File: src/rtl/lfsr_pkg.sv
// Shared constants and types for the LFSR word server.
package lfsr_pkg;

    localparam int LFSR_W = 18;
    localparam int TAP_HI = 18;
    localparam int TAP_LO = 11;
    localparam logic [LFSR_W-1:0] LFSR_RESET = 18'd1;

    typedef enum logic [1:0] {
        IDLE  = 2'd0,
        SHIFT = 2'd1,
        DONE  = 2'd2
    } state_t;

    // Feedback bit of the Fibonacci LFSR: m[TAP_HI] ^ m[TAP_LO].
    // Vector bit k-1 holds LFSR stage m[k].
    function automatic logic lfsr_feedback(input logic [LFSR_W-1:0] m);
        return m[TAP_HI-1] ^ m[TAP_LO-1];
    endfunction

endpackage

File: src/rtl/lfsr_core.sv
// 18-bit Fibonacci LFSR register with load and step controls.
// Load wins over step; the caller is responsible for never loading zero.
module lfsr_core
    import lfsr_pkg::*;
(
    input  logic              clock,
    input  logic              clear,
    input  logic              step,
    input  logic              load,
    input  logic [LFSR_W-1:0] load_val,
    output logic [LFSR_W-1:0] state,
    output logic              bit_out
);

    logic [LFSR_W-1:0] lfsr_r;
    logic              fb_s;

    assign fb_s    = lfsr_feedback(lfsr_r);
    assign state   = lfsr_r;
    assign bit_out = lfsr_r[TAP_HI-1];

    // LFSR state register: reset, load, single step, or hold.
    always_ff @(posedge clock) begin
        if (clear) begin
            lfsr_r <= LFSR_RESET;
        end else if (load) begin
            lfsr_r <= load_val;
        end else if (step) begin
            lfsr_r <= {lfsr_r[LFSR_W-2:0], fb_s};
        end else begin
            lfsr_r <= lfsr_r;
        end
    end

endmodule

File: src/rtl/lfsr_word_server.sv
// Round-robin server handing out WORD_W-bit words from one shared LFSR.
// Each accepted request shifts the LFSR WORD_W times (MSB first) and
// delivers the word with a one-cycle valid/grant pulse.
module lfsr_word_server
    import lfsr_pkg::*;
#(
    parameter int NREQ   = 4,
    parameter int WORD_W = 8
) (
    input  logic                    clock,
    input  logic                    clear,
    input  logic [NREQ-1:0]         req,
    input  logic                    seed_load,
    input  logic [LFSR_W-1:0]       seed_in,
    output logic [NREQ-1:0]         gnt,
    output logic                    word_valid,
    output logic [WORD_W-1:0]       word_data,
    output logic [$clog2(NREQ)-1:0] word_owner,
    output logic                    busy
);

    localparam int OW = $clog2(NREQ);
    localparam int CW = $clog2(WORD_W + 1);
    localparam logic [CW-1:0]   CNT_LAST  = CW'(WORD_W - 1);
    localparam logic [CW-1:0]   CNT_ONE   = CW'(1);
    localparam logic [OW-1:0]   OWNER_RST = OW'(NREQ - 1);
    localparam logic [NREQ-1:0] GNT_ONE   = NREQ'(1);

    state_t            state_r;
    state_t            state_nx_s;
    logic [CW-1:0]     cnt_r;
    logic [OW-1:0]     owner_r;
    logic [OW-1:0]     last_owner_r;
    logic [OW-1:0]     winner_s;
    logic [WORD_W-1:0] word_r;
    logic [WORD_W:0]   word_shift_s;
    logic [NREQ-1:0]   gnt_r;
    logic              valid_r;
    logic              busy_r;
    logic              accept_s;
    logic              step_s;
    logic              load_s;
    logic [LFSR_W-1:0] load_val_s;
    logic [LFSR_W-1:0] lfsr_state_s;
    logic              lfsr_bit_s;

    // First set request bit at or after last+1, wrapping around.
    function automatic logic [OW-1:0] rr_pick(input logic [NREQ-1:0] r,
                                              input logic [OW-1:0]   last);
        logic [OW-1:0] pick;
        logic          found;
        int            idx;
        pick  = last;
        found = 1'b0;
        for (int k = 32'sd1; k <= NREQ; k++) begin
            idx = (int'(last) + k) % NREQ;
            if (!found && r[idx[OW-1:0]]) begin
                pick  = idx[OW-1:0];
                found = 1'b1;
            end
        end
        return pick;
    endfunction

    lfsr_core u_core (
        .clock    (clock),
        .clear    (clear),
        .step     (step_s),
        .load     (load_s),
        .load_val (load_val_s),
        .state    (lfsr_state_s),
        .bit_out  (lfsr_bit_s)
    );

    assign word_shift_s = {word_r, lfsr_bit_s};
    assign step_s       = (state_r == SHIFT);

    // Next-state decode and request acceptance.
    always_comb begin
        state_nx_s = state_r;
        accept_s   = 1'b0;
        winner_s   = rr_pick(req, last_owner_r);
        case (state_r)
            IDLE: begin
                if (|req) begin
                    state_nx_s = SHIFT;
                    accept_s   = 1'b1;
                end else begin
                    state_nx_s = IDLE;
                end
            end
            SHIFT: begin
                if (cnt_r == CNT_LAST) begin
                    state_nx_s = DONE;
                end else begin
                    state_nx_s = SHIFT;
                end
            end
            DONE: begin
                state_nx_s = IDLE;
            end
            default: begin
                state_nx_s = IDLE;
            end
        endcase
    end

    // Seed loading with zero-seed substitution; a corrupted all-zero LFSR
    // is also recovered here so the generator can never lock up.
    always_comb begin
        load_s     = 1'b0;
        load_val_s = LFSR_RESET;
        if (lfsr_state_s == {LFSR_W{1'b0}}) begin
            load_s     = 1'b1;
            load_val_s = LFSR_RESET;
        end else if ((state_r == IDLE) && seed_load) begin
            load_s = 1'b1;
            if (seed_in == {LFSR_W{1'b0}}) begin
                load_val_s = LFSR_RESET;
            end else begin
                load_val_s = seed_in;
            end
        end else begin
            load_s     = 1'b0;
            load_val_s = LFSR_RESET;
        end
    end

    // FSM, counter, round-robin pointer, word register and registered outputs.
    always_ff @(posedge clock) begin
        if (clear) begin
            state_r      <= IDLE;
            cnt_r        <= {CW{1'b0}};
            owner_r      <= {OW{1'b0}};
            last_owner_r <= OWNER_RST;
            word_r       <= {WORD_W{1'b0}};
            gnt_r        <= {NREQ{1'b0}};
            valid_r      <= 1'b0;
            busy_r       <= 1'b0;
        end else begin
            state_r <= state_nx_s;
            valid_r <= (state_nx_s == DONE);
            busy_r  <= (state_nx_s != IDLE);
            if (state_nx_s == DONE) begin
                gnt_r <= GNT_ONE << owner_r;
            end else begin
                gnt_r <= {NREQ{1'b0}};
            end
            if (accept_s) begin
                owner_r      <= winner_s;
                last_owner_r <= winner_s;
                word_r       <= {WORD_W{1'b0}};
                cnt_r        <= {CW{1'b0}};
            end else if (state_r == SHIFT) begin
                word_r <= word_shift_s[WORD_W-1:0];
                cnt_r  <= cnt_r + CNT_ONE;
            end else begin
                word_r <= word_r;
                cnt_r  <= cnt_r;
            end
        end
    end

    assign gnt        = gnt_r;
    assign word_valid = valid_r;
    assign word_data  = word_r;
    assign word_owner = owner_r;
    assign busy       = busy_r;

endmodule
File: config.mk
export PLATFORM = asap7
export DESIGN_NAME = lfsr_word_server
export DESIGN_NICKNAME = d
export VERILOG_FILES = /design/src/rtl/lfsr_pkg.sv /design/src/rtl/lfsr_core.sv /design/src/rtl/lfsr_word_server.sv
export SDC_FILE = /design/constraint.sdc
export NUM_CORES = 1
export LEC_CHECK = 0
export BUFFER_PORTS_ARGS = -buffer_cell BUFx2_ASAP7_75t_R
export CORE_ASPECT_RATIO = 1.4
export CORE_MARGIN = 1.2
export CORE_UTILIZATION = 50
export CORNER = BC
export CTS_CLUSTER_DIAMETER = 20
export DETAILED_ROUTE_END_ITERATION = 8
export PLACE_DENSITY = 0.76
export SKIP_LAST_GASP = 1
export SLEW_MARGIN = 10
export SYNTH_ARGS = -nofsm -noshare
export SYNTH_HDL_FRONTEND = slang
export SYNTH_SLANG_ARGS = --single-unit
File: constraint.sdc
# times in ps, capacitances in fF
create_clock -name clock -period 160 [get_ports clock]
set_input_delay 32 -clock clock [delete_from_list [all_inputs] [get_ports clock]]
set_output_delay 32 -clock clock [all_outputs]
set_load 0.5 [all_outputs]
==> results of run 1 <==
[power by group]
group / switching, mW / total (mW) / internal (mW)
combinational: 0.0875 / 0.186 / 0.0989
sequential: 0.0192 / 0.431 / 0.412
clock: 0.127 / 0.267 / 0.140
[cell type report]
cell class              instances  area [µm²]  share of cell area (%)
well taps                      66       1.925                   5.079
repair buffers                 66       5.540                   14.62
flip-flops and latches         41       11.97                   31.59
clock buffers                   7      0.9185                   2.424
multi-input cells             150       16.40                   43.29
inverters                      25       1.137                   3.001
[kinds of logic after synthesis]
kind of cell | count (synthesis)
AOI/OAI and AO/OA | 70
and+or+nand+nor | 77
DFF | 41
buffers and inverters | 43
xor gates and xnor gates | 3
[worst register-to-register path, stage delays in order (launching register included)]
cell and delay, ps:
DFFHQNx2 57, BUFx6f 22, NAND2x2 24, XOR2x2 32, AND2x2 14
[flip-flops by register name, summed over array words and instances (netlist names)]
| signal | flops |
|---|---|
| word_owner | 2 |
| u_core.state | 18 |
| cnt_r | 4 |
| gnt | 4 |
| busy | 1 |
| last_owner_r | 2 |
| word_data | 8 |
| state_r | 2 |
[cell usage after synthesis (2+ instances only)]
cell type,number
AND2x2,6
AND3x1,25
AND3x2,2
AND4x1,5
AO21x1,13
AO221x1,18
AOI21x1,18
BUFx2,12
BUFx3,3
BUFx6f,3
DFFHQNx1,41
INVx1,23
NAND2x1,21
NAND2x2,2
NOR2x1,2
OA211x2,9
OA21x2,4
OAI21x1,2
OR3x1,2
OR4x1,6
XNOR2x2,2
[metal layers]
metal  up-vias  wire, µm  track usage [%]
M1         948         -                -
M7           -         0                0
M4          25        54            2.592
M5           0        27            2.880
M6           0         0                0
M2        1221       209            15.09
M3         131       299            14.76
[cells in the final DEF, fill, tap and decap left out, drive strengths merged, types with 2 or more instances in the layout]
cell and n:
AND2 7, INV 25, XNOR2 2, AOI21 18
NOR3 2, NAND2 23, BUF 73, AO221 19
AND3 27, OA21 4, OA211 9, NOR2 2
OAI21 2, AND4 5, DFFHQN 41, OR3 2
AO21 13, OR4 7
[metrics by stage]
stage                     std cells  hold slack, ps  setup TNS [ps]  cell area (µm²)  power [mW]
final                           355           6.021               0            37.89      0.8850
after global routing            355           3.762          -2.671            37.89      0.9089
after CTS                       351           5.809               0            37.54      0.8828
after detailed placement        344           43.81          -18.71            36.61      0.6284
after global placement          344           43.44          -3.416            36.61      0.6271
after floorplan                 234           37.02               0            31.07      0.5813
[final timing paths]
kind,endpoint,slack (ps)
max,cnt_r[0],4
min,word_owner[1],6
max reg2reg,cnt_r[0],4
min reg2reg,gnt[2],45
[what timing repair did]
action                     4_1_cts  5_1_grt
pin swaps                        0        1
gates resized for setup          1        0
setup buffers                    0        4
setup endpoints to repair        7       13
==> results.py, run 1 <==
metrics = {
    "floorplan": {
        "die_area_um2": 106.3,
        "die_h_um": 11.73,
        "rows": 33,
        "core_area_um2": 58.70,
        "start_util_pct": 52.93,
        "die_w_um": 9.062,
        "pin_count": 41,
    },
    "placed_design": {
        "port_buffers": 40,
        "place_ws_ps": -1.609,
        "globalplace.congestion": 0.5135,
        "dp_hpwl_um": 457.4,
    },
    "setup_path": {
        "timing.rr.start": "state_r[1]",
        "critPathRequiredTime_ps": 192,
        "worstSetupEndpointType": "flop",
        "critPathLaunchType": "flop",
        "crit_arrival_ps": 189,
        "worst-path-stages": 4,
        "cpPeakStageDelay_ps": 57,
        "cp.buffers_inverters": 1,
        "cp_max_fo": 12,
        "cp-startpoint": "state_r[1]",
        "worstPathCellList": "BUFx6f > NAND2x2 > XOR2x2 > AND2x2",
        "path_delay_family": "flip-flops",
        "worst_r2r_path_depth": 4,
        "critPathKind": "flop to flop",
        "slowest_stage": "DFFHQNx2",
    },
    "global_route": {
        "grt_overflow": 0,
        "grt_max_degree": 22,
        "grt_pass1_vias": 2228,
        "grt_use_total_pct": 7.258,
        "grt_pass1_wl_um": 985,
    },
    "power": {
        "power.leakage_nw": 22.69,
        "power_density_nw_per_um2": 23360,
        "ir_drop_mv": 5.721,
    },
    "clock_network": {
        "ctsHtreeMaxLevel": 2,
        "clk_latency_ps": 40,
        "cts_buffers": 5,
        "cts_sinks": 41,
        "cts_buffer_depth": 2,
        "cts_tree": "built",
        "clkSlewWorstSetupHoldPaths_ps": 27,
        "ctsRootBufferMaster": "BUFx2",
        "ctsHoldBuffers": 0,
    },
    "detailed_routing": {
        "drtIter0Drc": 45,
        "ant_nets": 0,
        "wl_um": 591,
        "post-route-drc-count": 0,
        "wl_per_cell_um": 1.665,
        "vias": 2325,
        "firstDrtPassIters": 4,
        "via_per_inst": 6.549,
    },
    "sta": {
        "fmax_mhz": 6393,
        "worst_slew_pin_slew_ps": 49.71,
        "final.min_clock_period_ps": 156.4,
        "setup_violations": 0,
        "timing.final.crit_share_pct": 97.76,
        "drv_slew": 0,
        "relSlewSlack_pct": 84.47,
        "finalHoldViolCount": 0,
        "finClkSkew_ps": 3.879,
        "worst_slack_ps": 3.585,
    },
    "logic_synthesis": {
        "ys_types": 36,
        "synth-compound-area-share_pct": 27.31,
        "yosys.area.top_type_share_pct": 38.48,
        "synth-adder-area-share_pct": 0,
        "synth_flop_cell": "DFFHQNx1",
        "synthXorXnorAreaFrac_pct": 1.549,
        "yosysWarnings": 1,
        "async_flop_share_pct": 0,
        "syn_nets": 259,
        "synth_top_area_cell": "DFFHQNx1",
        "synth-simple-area-share_pct": 23.93,
        "synthTopCellsByArea": "DFFHQNx1 38%, AO221x1 8.4%, AND3x1 7.0%",
        "synth_seq_cells": 41,
        "seq_area_frac_synth_pct": 38.48,
        "synth_comb_area_leader": "compound AO/OA/AOI/OAI gates",
        "syn_inst": 234,
        "syn_area_per_cell_um2": 0.1328,
        "netlist_area_um2": 31.07,
    },
    "final_layout": {
        "synthToLayoutAreaGrowth_pct": 21.96,
        "nets": 314,
        "diodes": 0,
        "drive_above_1_share_pct": 37.02,
        "fillers": 304,
        "post-route-util_pct": 64.56,
    },
    "min_path": {
        "hp-start": "clear",
        "hold_depth": 2,
        "min_path_type": "input pin to flop",
    },
    "outcome": {
        "status": "finished, final reports clean",
    },
    "run": {
        "maxCapViolations": 0,
    },
}
(Power assumes the default switching activity.)
==> inputs of run 2 (changes only) <==
RECOVER_POWER = 50   (was not set)
SLEW_MARGIN = not set   (was 10)
TNS_END_PERCENT = 50   (was not set)
==> results.py, run 2 (same netlist as run 1, synthesis figures left out) <==
metrics = {
    "floorplan": {
        "core_area_um2": 58.70,
        "rows": 33,
        "die_area_um2": 106.3,
        "start_util_pct": 52.93,
        "die_w_um": 9.062,
        "pin_count": 41,
        "die_h_um": 11.73,
    },
    "clock_network": {
        "ctsHtreeMaxLevel": 2,
        "ctsRootBufferMaster": "BUFx2",
        "clk_latency_ps": 40,
        "cts_tree": "built",
        "cts_buffers": 5,
        "ctsHoldBuffers": 0,
        "clkSlewWorstSetupHoldPaths_ps": 28,
        "cts_sinks": 41,
        "cts_buffer_depth": 2,
    },
    "detailed_routing": {
        "wl_um": 593,
        "wl_m4_um": 58,
        "post-route-drc-count": 0,
        "wl_per_cell_um": 1.670,
        "wl_m2_um": 207,
        "m3_length_um": 299,
        "via_per_inst": 6.535,
        "firstDrtPassIters": 4,
        "vias": 2320,
        "drtIter0Drc": 49,
        "ant_nets": 0,
    },
    "setup_path": {
        "slowest_stage": "DFFHQNx2",
        "crit_arrival_ps": 188,
        "critPathRequiredTime_ps": 192,
        "worstSetupEndpointType": "flop",
        "cp_max_fo": 12,
        "critPathLaunchType": "flop",
        "worstPathCellList": "BUFx6f > NAND2x2 > XOR2x2 > AND2x2",
        "cpPeakStageDelay_ps": 57,
        "critPathKind": "flop to flop",
    },
    "sta": {
        "fmax_mhz": 6434,
        "timing.final.crit_share_pct": 97.14,
        "setup_tns_ps": 0,
        "setup_violations": 0,
        "final.min_clock_period_ps": 155.4,
        "worst_slew_pin_slew_ps": 49.71,
        "finClkSkew_ps": 4.056,
        "relSlewSlack_pct": 84.47,
        "finalHoldViolCount": 0,
        "drv_slew": 0,
    },
    "placed_design": {
        "dp_hpwl_um": 457.4,
        "port_buffers": 40,
        "place_inst": 344,
        "globalplace.congestion": 0.5135,
    },
    "global_route": {
        "grt_pass1_vias": 2228,
        "grt_use_total_pct": 7.258,
        "grt_overflow": 0,
        "grt_max_degree": 22,
        "grt_pass1_wl_um": 985,
    },
    "min_path": {
        "min_path_type": "input pin to flop",
    },
    "power": {
        "ir_drop_mv": 5.720,
        "power.leakage_nw": 22.63,
        "power_density_nw_per_um2": 23370,
    },
    "final_layout": {
        "synthToLayoutAreaGrowth_pct": 21.91,
        "nets": 314,
        "final_common_cell": "BUFx2",
        "largest_reg_flops": 18,
        "post-route-util_pct": 64.53,
        "mostFrequentLayoutCells": "46 x BUFx2, 40 x DFFHQNx1, 25 x AND3x1, 23 x INVx1, 21 x NAND2x1",
        "drive_above_1_share_pct": 37.02,
        "stdcell_count": 355,
        "diodes": 0,
    },
    "run": {
        "maxCapViolations": 0,
    },
    "outcome": {
        "status": "finished, final reports clean",
    },
}
## run 2: cell count changes in the layout (fill, tap and decap cells not counted)
cell / previous run / this run
BUFx2: 45 / 46
BUFx3: 20 / 19
## run 2: cell type report
cell class,count,area (µm²)
fill,305,20.82
multi-input combinational,150,16.40
sequential,41,11.97
timing repair buffer,66,5.526
tap,66,1.925
inverter,25,1.137
clock buffer,7,0.9185
## run 2: worst paths after layout
kind                            slack [ps]  depth (start not counted)              end           from
worst max-delay path                     5                          4         cnt_r[0]     state_r[1]
worst min register to register          45                          1           gnt[2]  word_owner[0]
worst max register to register           5                          4         cnt_r[0]     state_r[1]
worst min-delay path                     6                          3  u_core.state[1]     seed_in[1]
## run 2: through the flow
stage	setup slack, ps	hold slack (ps)	instance area, µm²	power, mW
after global routing	-0.6540	3.762	37.88	0.9089
after floorplan	3.389	37.02	31.07	0.5813
after global placement	-0.7326	43.44	36.61	0.6271
after detailed placement	-1.609	43.81	36.61	0.6284
final	4.572	6.192	37.88	0.8853
after CTS	3.788	5.809	37.54	0.8828
## run 2: power by group
group          internal (mW)  total, mW  switching, mW  leakage, nW
combinational         0.0989      0.187         0.0876         15.2
clock                  0.140      0.267          0.127        0.761
sequential             0.412      0.431         0.0192         6.63
total                  0.651      0.885          0.234         22.6
## run 2: critical path, delay by kind of cell, from the launching register on
kind          cells  cell delay, ps
flops             1              57
buf+inv           1              22
simple gates      2              37
xor+xnor          1              31
## run 2: what timing repair did
item,in CTS,in global routing
resized for setup,1,0
setup endpoints to repair,7,13
cloned,0,0
pin swaps,0,1
setup buffers,0,4
## run 2: layer usage
metal,vias to the layer above,track usage [%],part of all wire (%)
M5,0,2.880,4.6
M2,1207,15.09,35
M1,948,-,-
M3,139,14.76,50
M4,26,2.592,9.8
M7,-,0,0
M6,0,0,0
==> inputs of run 3 (changes only) <==
PLACE_DENSITY = 0.74   (was 0.76)
clock period = 150 ps   (was 160 ps; I/O delays follow)
==> results.py, run 3 (same netlist as run 1, synthesis figures left out) <==
metrics = {
    "floorplan": {
        "die_h_um": 11.73,
        "pin_count": 41,
        "start_util_pct": 52.93,
        "die_area_um2": 106.3,
        "die_w_um": 9.062,
        "rows": 33,
        "core_area_um2": 58.70,
    },
    "global_route": {
        "grt_max_degree": 19,
        "grt_overflow": 0,
        "grt_pass1_wl_um": 992,
        "grt_pass1_vias": 2294,
        "grt_use_total_pct": 7.240,
    },
    "final_layout": {
        "diodes": 0,
        "final_common_cell": "BUFx2",
        "drive_above_1_share_pct": 40.72,
        "fillers": 316,
        "largest_reg_flops": 18,
        "nets": 331,
        "mostFrequentLayoutCells": "43 x BUFx2, 40 x DFFHQNx1, 35 x BUFx3, 25 x AND3x1",
        "post-route-util_pct": 67.44,
        "synthToLayoutAreaGrowth_pct": 27.40,
    },
    "clock_network": {
        "cts_buffer_depth": 2,
        "cts_buffers": 5,
        "clk_latency_ps": 42,
        "cts_tree": "built",
        "clkSlewWorstSetupHoldPaths_ps": 31,
        "ctsHoldBuffers": 0,
        "ctsHtreeMaxLevel": 2,
        "cts_sinks": 41,
        "ctsRootBufferMaster": "BUFx2",
    },
    "detailed_routing": {
        "via_per_inst": 6.520,
        "m3_length_um": 314,
        "wl_m2_um": 215,
        "post-route-drc-count": 0,
        "drtIter0Drc": 70,
        "wl_m4_um": 57,
        "ant_nets": 0,
        "firstDrtPassIters": 4,
        "wl_um": 616,
        "wl_per_cell_um": 1.651,
        "vias": 2432,
    },
    "placed_design": {
        "globalplace.congestion": 0.5047,
        "dp_hpwl_um": 464,
        "place_ws_ps": -0.6985,
        "port_buffers": 40,
    },
    "sta": {
        "fmax_mhz": 6672,
        "relSlewSlack_pct": 84.24,
        "setup_violations": 0,
        "final.min_clock_period_ps": 149.9,
        "worst_slew_pin_slew_ps": 50.42,
        "worst_slack_ps": 0.1252,
        "finClkSkew_ps": 5.186,
        "drv_slew": 0,
        "finalHoldViolCount": 0,
        "timing.final.crit_share_pct": 99.92,
        "rsz0062_at_grt": "yes",
    },
    "power": {
        "ir_drop_mv": 6.109,
        "power_density_nw_per_um2": 22890,
        "power_mw": 0.9062,
        "power.leakage_nw": 24.77,
    },
    "min_path": {
        "min_path_type": "input pin to flop",
    },
    "setup_path": {
        "critPathKind": "flop to flop",
        "cp_max_fo": 8,
        "worstSetupEndpointType": "flop",
        "critPathRequiredTime_ps": 183,
        "crit_arrival_ps": 182,
        "critPathLaunchType": "flop",
    },
    "outcome": {
        "status": "finished, final reports clean",
    },
    "run": {
        "maxCapViolations": 0,
    },
}
-- run 3: critical path, cell delays in order, from the launching register on --
cell and delay [ps]:
DFFHQNx1 60, AND2x2 26, AO21x1 17, AOI221x1 13, AO221x2 24
-- run 3: worst paths after layout --
kind / to / slack [ps] / startpoint / cells after the start
setup / recovery: last_owner_r[0] / 0.1 / last_owner_r[1] / 4
hold / removal: u_core.state[4] / 1 / seed_in[4] / 3
setup reg to reg: last_owner_r[0] / 0.1 / last_owner_r[1] / 4
hold reg to reg: gnt[1] / 47 / word_owner[0] / 2
-- run 3: through the flow --
step / hold slack, ps / cells / instance area, µm² / TNS [ps]
2_1_floorplan: 34.89 / 234 / 31.43 / 0
6_report: 1.363 / 373 / 39.58 / 0
3_5_place_dp: 43.40 / 359 / 37.92 / -0.9078
5_1_grt: 2.041 / 373 / 39.58 / -28.29
4_1_cts: 2.239 / 369 / 38.81 / 0
3_3_place_gp: 43.54 / 359 / 37.92 / -0.08088
-- run 3: report_power, final --
group / switching, mW / internal, mW
registers: 0.0193 / 0.440
logic: 0.0989 / 0.119
clock network: 0.145 / 0.0839
-- run 3: cell type report --
class / count / area [µm²] / share of cell area [%]
inverter: 25 / 1.166 / 2.947
clock buffer: 7 / 0.5978 / 1.510
tap: 66 / 1.925 / 4.862
sequential: 41 / 11.97 / 30.24
multi-input combinational: 151 / 16.55 / 41.80
timing repair buffer: 82 / 7.261 / 18.34
clock inverter: 1 / 0.1166 / 0.2947
-- run 3: timing repair --
item | 4_1_cts | 5_1_grt
setup endpoints to repair | 8 | 36
cloned | 0 | 1
pin swaps | 0 | 3
gates resized for setup | 0 | 10
setup buffers | 3 | 3
-- run 3: per-layer routing --
metal	GRT usage (%)	part of all wire, %
M5	2.604	4.5
M4	2.313	9.3
M3	14.88	51
M2	15.37	35
M7	0	0
M6	0	0
